File: src/rtl/serial_to_parallel_rx.sv
// serial_to_parallel_rx
//   Recovers byte alignment from a serial bit stream using a comma symbol and
//   then delivers each aligned byte in parallel.
//   SEARCH: slide a bit-wise window over the stream looking for COMMA.
//   ALIGN : count bits from where the match completed and require BC_COUNT
//           aligned COMMAs in a row. Any other byte drops back to SEARCH.
//   ACTIVE: emit every byte boundary on data_out/byte_strobe. The link stays
//           ACTIVE until reset; COMMA bytes here are idle fill.
//
// Ports
//   clk_32f     in   bit clock, one serial bit per rising edge
//   reset       in   synchronous, active-low
//   serial_in   in   serial data, MSB of each byte first
//   data_out    out  last completed byte (registered)
//   valid_out   out  high with byte_strobe when the byte is payload (not COMMA)
//   byte_strobe out  one-cycle pulse per new data_out while ACTIVE
//   active      out  link aligned (level)
//   state_dbg   out  current FSM state: 0 SEARCH, 1 ALIGN, 2 ACTIVE
//
// Handshake: byte_strobe is a one-cycle valid with no ready. A byte whose last
// bit is sampled on edge N is presented on data_out/byte_strobe/valid_out
// right after edge N. valid_out is never high without byte_strobe.
module serial_to_parallel_rx #(
  parameter logic [7:0] COMMA    = 8'hBC,
  parameter int         BC_COUNT = 4
) (
  input  logic       clk_32f,
  input  logic       reset,
  input  logic       serial_in,
  output logic [7:0] data_out,
  output logic       valid_out,
  output logic       byte_strobe,
  output logic       active,
  output logic [1:0] state_dbg
);

  typedef enum logic [1:0] {
    SEARCH = 2'd0,
    ALIGN  = 2'd1,
    ACTIVE = 2'd2
  } state_t;

  localparam int BCW = $clog2(BC_COUNT + 1);
  // bc_cnt value at which one more aligned COMMA completes the burst.
  localparam logic [BCW-1:0] BC_LAST = BCW'(BC_COUNT - 1);
  localparam logic [BCW-1:0] BC_MAX  = BCW'(BC_COUNT);

  state_t         state;
  logic [7:0]     sr;
  logic [2:0]     bit_cnt;
  logic [BCW-1:0] bc_cnt;

  // The window including the bit being sampled this edge; every comparison
  // uses it so a byte is recognised on the same edge its last bit arrives.
  logic [7:0] next_sr;
  logic       boundary;

  assign next_sr   = {sr[6:0], serial_in};
  assign boundary  = (bit_cnt == 3'd7);
  assign state_dbg = state;

  always_ff @(posedge clk_32f) begin
    if (!reset) begin
      state       <= SEARCH;
      sr          <= 8'h00;
      bit_cnt     <= 3'd0;
      bc_cnt      <= '0;
      data_out    <= 8'h00;
      valid_out   <= 1'b0;
      byte_strobe <= 1'b0;
      active      <= 1'b0;
    end else begin
      sr          <= next_sr;
      byte_strobe <= 1'b0;
      valid_out   <= 1'b0;

      case (state)
        SEARCH: begin
          // The match point defines the byte boundary from here on.
          if (next_sr == COMMA) begin
            state   <= ALIGN;
            bit_cnt <= 3'd0;
            bc_cnt  <= BCW'(1);
          end
        end

        ALIGN: begin
          bit_cnt <= bit_cnt + 3'd1;
          if (boundary) begin
            if (next_sr == COMMA) begin
              if (bc_cnt != BC_MAX) bc_cnt <= bc_cnt + BCW'(1);
              if (bc_cnt == BC_LAST) begin
                state  <= ACTIVE;
                active <= 1'b1;
              end
            end else begin
              // Misaligned or corrupted: resume the sliding search next cycle.
              state  <= SEARCH;
              bc_cnt <= '0;
            end
          end
        end

        ACTIVE: begin
          bit_cnt <= bit_cnt + 3'd1;
          if (boundary) begin
            data_out    <= next_sr;
            byte_strobe <= 1'b1;
            valid_out   <= (next_sr != COMMA);
          end
        end

        default: begin
          state  <= SEARCH;
          active <= 1'b0;
        end
      endcase
    end
  end

endmodule
File: config.mk
export PLATFORM = ihp-sg13g2
export DESIGN_NAME = serial_to_parallel_rx
export DESIGN_NICKNAME = d
export VERILOG_FILES = /design/src/rtl/serial_to_parallel_rx.sv
export SDC_FILE = /design/constraint.sdc
export NUM_CORES = 1
export LEC_CHECK = 0
export ABC_AREA = 0
export ABC_CLOCK_PERIOD_IN_PS = 3350
export BUFFER_PORTS_ARGS = -buffer_cell sg13g2_buf_4
export CORE_MARGIN = 20
export CORE_UTILIZATION = 40
export DETAILED_ROUTE_END_ITERATION = 12
export GPL_TIMING_DRIVEN = 0
export HOLD_SLACK_MARGIN = 0.12
export PLACE_DENSITY = 0.64
export SLEW_MARGIN = 40
export SYNTH_ARGS = -nofsm -noshare
export SYNTH_HDL_FRONTEND = slang
export SYNTH_SLANG_ARGS = --single-unit
export TNS_END_PERCENT = 1
File: constraint.sdc
create_clock -name clk_32f -period 3.35 [get_ports clk_32f]
set_clock_uncertainty 0.15 [all_clocks]
set_input_delay 0.1675 -clock clk_32f [delete_from_list [all_inputs] [get_ports clk_32f]]
set_output_delay 0.1675 -clock clk_32f [all_outputs]
set_load 0.005 [all_outputs]
==> results.toml, run 1 <==
[place]
io_buffers = 15
dp_hpwl_microns = 2711
finalWeightedCongestion = 0.5086
postPlaceCellArea_sq_mm = 0.002705
dp.cells = 178

[sta]
worst_pin_slew_ns = 0.2328
finalSetupTns_ns = 0
period_needed_ns = 1.551
period_share_pct = 46.29
slew_violations = 0
relSlewSlack_pct = 90.71
fmax_ghz = 0.6449
setup_viol_count_final = 0
hold_slack_ns = 0.1312
rsz0062_at_grt = "no"
hold_viol_final = 0
drv_fanout = 0

[floorplanning]
die_w_microns = 115.2
start_util_pct = 42.07
core_area_sq_mm = 0.005378
die_h_microns = 115.2
io_pins = 16
die-area_sq_mm = 0.01327
rows = 19
taps = 0

[power_and_ir_drop]
comb_power_share_pct = 2.1
vdd_drop_max_mv = 1.710
p_leak_uw = 0.1697
p_seq_share_pct = 75.9
switchingPower_uw = 72.73
p_int_uw = 481.4
p_per_area_mw_per_mm2 = 196.5
p_clk_share_pct = 22.0
switching_share_pct = 13.12

[clock_tree]
cts_tree = "built"
root_buffer = "buf_4"
postCtsSetupBuffers = 0
clock_latency_ns = 0.19
clk_pin_slew_ns = 0.05
clockBufferDepth = 2
post_cts_resized = 0
cts_htree_levels = 2
cts_inserted_buffers = 5
holdBufCountCts = 2
clock-sinks = 26

[logic_synthesis]
synthFlopType = "dfrbpq_1"
syn_inst = 132
synth_common_cells = "dfrbpq_1, nand2_1, a21oi_1, nand2b_1, o21ai_1"
syn_area_sq_mm = 0.002263
synth.yosys.warnings = 1
synth_area_leaders = "dfrbpq_1, nand2_1, a21oi_1, nand2b_1, o21ai_1"
yosys.area.top_type = "dfrbpq_1"
avgSynthCellArea_sq_um = 17.14
synth.ff_latch_count = 26
synth.yosys.seq_area_share_pct = 56.30
yosys.area.top_type_share_pct = 56.30
yosysMostFrequentCell = "dfrbpq_1"
synth_cell_types = 30

[setup_path]
worstPathMaxFanout = 8
critical_path_class = "flip-flop to flip-flop"
worstSetupEndpointType = "flip-flop"
cp.arrival_ns = 1.47
worstPathRequired_ns = 3.27
reg2reg_depth = 8
start_kind = "flip-flop"

[grt]
grt_use_total_pct = 4.081
gr-total-overflow = 0
first_global_vias = 1078
antenna_found_initial = 0
grt_pass1_wl_microns = 6192
grt_max_degree = 9

[layout]
area.growth.synth_to_final_pct = 24.70
fin_area_sq_mm = 0.002821
layout-drive-gt1-share_pct = 17.65
antenna_cells = 0
fill_cells = 323
utilization_pct = 52.46
nets = 190
instances_no_fill = 187

[job]
maxCapViolCount = 0

[routing]
firstDrtPassIters = 3
avgRoutedWirePerCell_microns = 18.72
drc_errors = 0
dr_total_vias = 970
routed_wl_microns = 3501
vias_per_cell = 5.187
antenna_left = 0
drt_iter0_drc = 76

[worst_hold_path]
whs_path_depth = 1
hold_path.class = "flip-flop to flip-flop"

[run_status]
outcome = "completed"
==> stage by stage <==
stage               worst slack, ns  power [uW]
global route                  1.631       570.5
finish                        1.799       554.3
detailed placement            1.793       436.8
global placement              1.945       436.3
CTS                           1.784       558.6
floorplan                     2.171       433.1
==> power by group through the flow <==
| stage | combinational, uW | clock, uW | sequential (uW) |
|---|---|---|---|
| 3_5_place_dp | 10.1 | 0 | 427 |
| 6_report | 11.8 | 122 | 421 |
| 2_1_floorplan | 6.63 | 0 | 426 |
| 5_1_grt | 13.6 | 137 | 420 |
| 4_1_cts | 11.5 | 126 | 421 |
| 3_3_place_gp | 9.58 | 0 | 427 |
==> registers in the layout, indices dropped and copies added, names as in the netlist <==
signal / cells
bc_cnt: 3
valid_out: 1
state_dbg: 2
byte_strobe: 1
bit_cnt: 3
data_out: 8
sr: 7
active: 1
==> per-layer routing <==
metal | vias to the layer above | global-route usage [%] | routed length [microns] | part of all wire [%]
Metal2 | 406 | 10.30 | 1901 | 54
Metal5 | - | 0 | 0 | 0
Metal1 | 552 | - | - | -
Metal3 | 12 | 6.509 | 1561 | 45
Metal4 | 0 | 0 | 39 | 1.1
==> final cells by class <==
cell class	instances	area, sq um	area share, %
Inverter	9	54.43	1.929
Tie cell	26	188.7	6.688
Clock buffer	5	72.58	2.572
Buffer	7	81.65	2.894
Multi-Input combinational cell	89	845.5	29.97
Clock inverter	2	10.89	0.3859
Sequential cell	26	1274	45.14
Timing Repair Buffer	23	293.9	10.42
==> placed cells by master (no fill, tap or decap) <==
master,netlist,layout
dfrbpq_1,26,26
tiehi,1,26
buf_4,3,23
nand2_1,17,17
a21oi_1,13,13
nand2b_1,11,11
o21ai_1,9,9
buf_1,2,8
and2_1,8,8
inv_1,6,8
nor2_1,4,4
nand3_1,4,4
inv_2,3,3
nand4_1,3,3
a22oi_1,3,3
a221oi_1,2,2
a21o_1,2,2
nor4_1,2,2
nor3_1,2,2
dlygate4sd3_1,0,2
or2_1,1,1
nor4_2,1,1
xor2_1,1,1
or3_2,1,1
and2_2,1,1
dlygate4sd1_1,1,1
a21o_2,1,1
a21oi_2,1,1
nor3_2,1,1
buf_2,1,1
nor2b_1,1,1
==> cell families (layout without fill, tap and decap cells) <==
group | count (synthesis) | count (layout) | share of synthesized area [%]
AOI/OAI and AO/OA | 31 | 31 | 13.95
xor gates and xnor gates | 1 | 1 | 0.6416
buffers and inverters | 16 | 46 | 6.015
DFF | 26 | 26 | 56.30
other | 1 | 26 | 0.3208
and+or+nand+nor | 57 | 57 | 22.78
==> critical path: stages, from the launching register on <==
cell,delay (ns)
dfrbpq_1,0.20
buf_4,0.09
buf_1,0.18
inv_2,0.11
nor3_2,0.23
buf_2,0.15
buf_1,0.16
nand2b_1,0.11
a21oi_1,0.06
==> worst paths after layout <==
| kind | slack [ns] | to | from |
|---|---|---|---|
| max reg2reg | 1.80 | data_out[3]$_SDFFE_PN0P_ | state_dbg[1]$_SDFFE_PN0P_ |
| min reg2reg | 0.13 | sr[4]$_SDFF_PN0_ | sr[3]$_SDFF_PN0_ |
| min | 0.13 | sr[4]$_SDFF_PN0_ | sr[3]$_SDFF_PN0_ |
| max | 1.80 | data_out[3]$_SDFFE_PN0P_ | state_dbg[1]$_SDFFE_PN0P_ |
(Power assumes the default switching activity.)
==> run 2, diff against run 1 <==
- ABC_CLOCK_PERIOD_IN_PS: 3350 -> 1400
- PLACE_DENSITY: 0.64 -> 0.66
- clock period: 3.35 -> 1.4 ns (I/O delays scaled with it)
==> run 2 against run 1 <==
  * Critical path depth down 2
  * Sequential share of layout area down 0.66 points
  * Clock-buffer cell count unchanged
  * Sequential cell count unchanged
  * Via count up 6.5%
  * Highest routed layer is now Metal5
==> results.toml, run 2 (synthesized netlist as in run 1, its figures left out) <==
[run_status]
outcome = "completed"

[sta]
drv_fanout = 0
relSlewSlack_pct = 89.94
setup_viol_count_final = 0
rsz0062_at_grt = "no"
hold_viol_final = 0
fmax_ghz = 0.7498
period_share_pct = 95.27
worst_pin_slew_ns = 0.2522
hold_slack_ns = 0.1368
period_needed_ns = 1.334
slew_violations = 0

[floorplanning]
taps = 0
die_w_microns = 115.2
start_util_pct = 42.07
core_area_sq_mm = 0.005378
die-area_sq_mm = 0.01327
io_pins = 16
die_h_microns = 115.2
rows = 19

[routing]
drt_iter0_drc = 106
dr_total_vias = 1033
vias_per_cell = 5.437
antenna_left = 0
wl_metal4_microns = 64
firstDrtPassIters = 4
avgRoutedWirePerCell_microns = 18.77
drc_errors = 0
routed_wl_microns = 3566
dr_wl_metal3_microns = 1556
wl_metal2_microns = 1943

[place]
postPlaceCellArea_sq_mm = 0.002705
dp_hpwl_microns = 2731
io_buffers = 15
finalWeightedCongestion = 0.5029

[grt]
grt_use_total_pct = 3.945
first_global_vias = 1066
grt_max_degree = 9
grt_pass1_wl_microns = 6076
gr-total-overflow = 0
antenna_found_initial = 0

[layout]
fin_area_sq_mm = 0.002863
layout-drive-gt1-share_pct = 18.42
antenna_cells = 0
reg_top3 = "data_out x8, sr x7"
largest_register_ffs = 8
nets = 193
fill_cells = 321
utilization_pct = 53.24
final_cell_mix = "dfrbpq_1, tiehi, buf_4, nand2_1, a21oi_1"
area.growth.synth_to_final_pct = 26.54
largest_register = "data_out"

[clock_tree]
cts_inserted_buffers = 5
root_buffer = "buf_4"
clock_latency_ns = 0.19
cts_tree = "built"
cts_htree_levels = 2
clockBufferDepth = 2
clk_pin_slew_ns = 0.05
clock-sinks = 26

[power_and_ir_drop]
p_leak_uw = 0.1682
p_per_area_mw_per_mm2 = 462.6
vdd_drop_max_mv = 3.567

[setup_path]
cp.arrival_ns = 1.26
start_kind = "input port"
worstSetupEndpointType = "flip-flop"
worstPathRequired_ns = 1.32
critical_path_class = "input port to flip-flop"
worstPathMaxFanout = 8

[job]
maxCapViolCount = 0

[worst_hold_path]
hold_path.class = "flip-flop to flip-flop"
[run 2: what timing repair did]
action	CTS	global route
gates cloned	0	0
hold buffers	4	0
hold endpoints to repair	14	0
setup endpoints to repair	6	7
resized for setup	1	2
pin swaps	1	0
setup buffers	1	0
[run 2: layout make-up]
class	count	area (sq um)	area share [%]
flip-flops and latches	26	1274	44.49
plain buffers	7	81.65	2.852
repair buffers	26	335.7	11.72
multi-input cells	89	845.5	29.53
clock buffers	5	72.58	2.535
inverters	9	54.43	1.901
clock inverters	2	10.89	0.3802
tie cells	26	188.7	6.591
[run 2: per-layer routing]
layer / share of wire, % / GRT usage, % / vias to the layer above
Metal5: 0.028 / 0 / -
Metal1: - / - / 557
Metal4: 1.8 / 0 / 2
Metal3: 44 / 6.430 / 26
Metal2: 54 / 9.770 / 448
[run 2: worst paths after layout]
kind                    startpoint                endpoint  slack (ns)  depth (start not counted)
setup / recovery             reset        sr[0]$_SDFF_PN0_        0.07                          6
hold / removal    sr[3]$_SDFF_PN0_        sr[4]$_SDFF_PN0_        0.14                          1
setup reg to reg  sr[5]$_SDFF_PN0_  bc_cnt[2]$_SDFFE_PN0P_        0.12                          6
hold reg to reg   sr[3]$_SDFF_PN0_        sr[4]$_SDFF_PN0_        0.14                          1
[run 2: critical path, stage by stage]
cell and delay [ns]:
dlygate4sd3_1 0.35, buf_4 0.09, buf_1 0.10, buf_1 0.17, and2_1 0.12, dlygate4sd3_1 0.36
[run 2: per-stage QoR]
stage	setup slack, ns	setup TNS, ns	power, uW	instances
floorplan	0.2209	0	1036	157
global placement	0.03060	0	1044	172
detailed placement	-0.1165	-0.5999	1045	178
CTS	0.05396	0	1337	190
global route	0.006865	0	1362	190
finish	0.06622	0	1325	190
[run 2: report_power, final]
part | total [uW] | switching (uW) | internal (uW)
clock network | 287 | 151 | 136
logic | 30.0 | 18.0 | 11.9
registers | 1010 | 1.84 | 1010
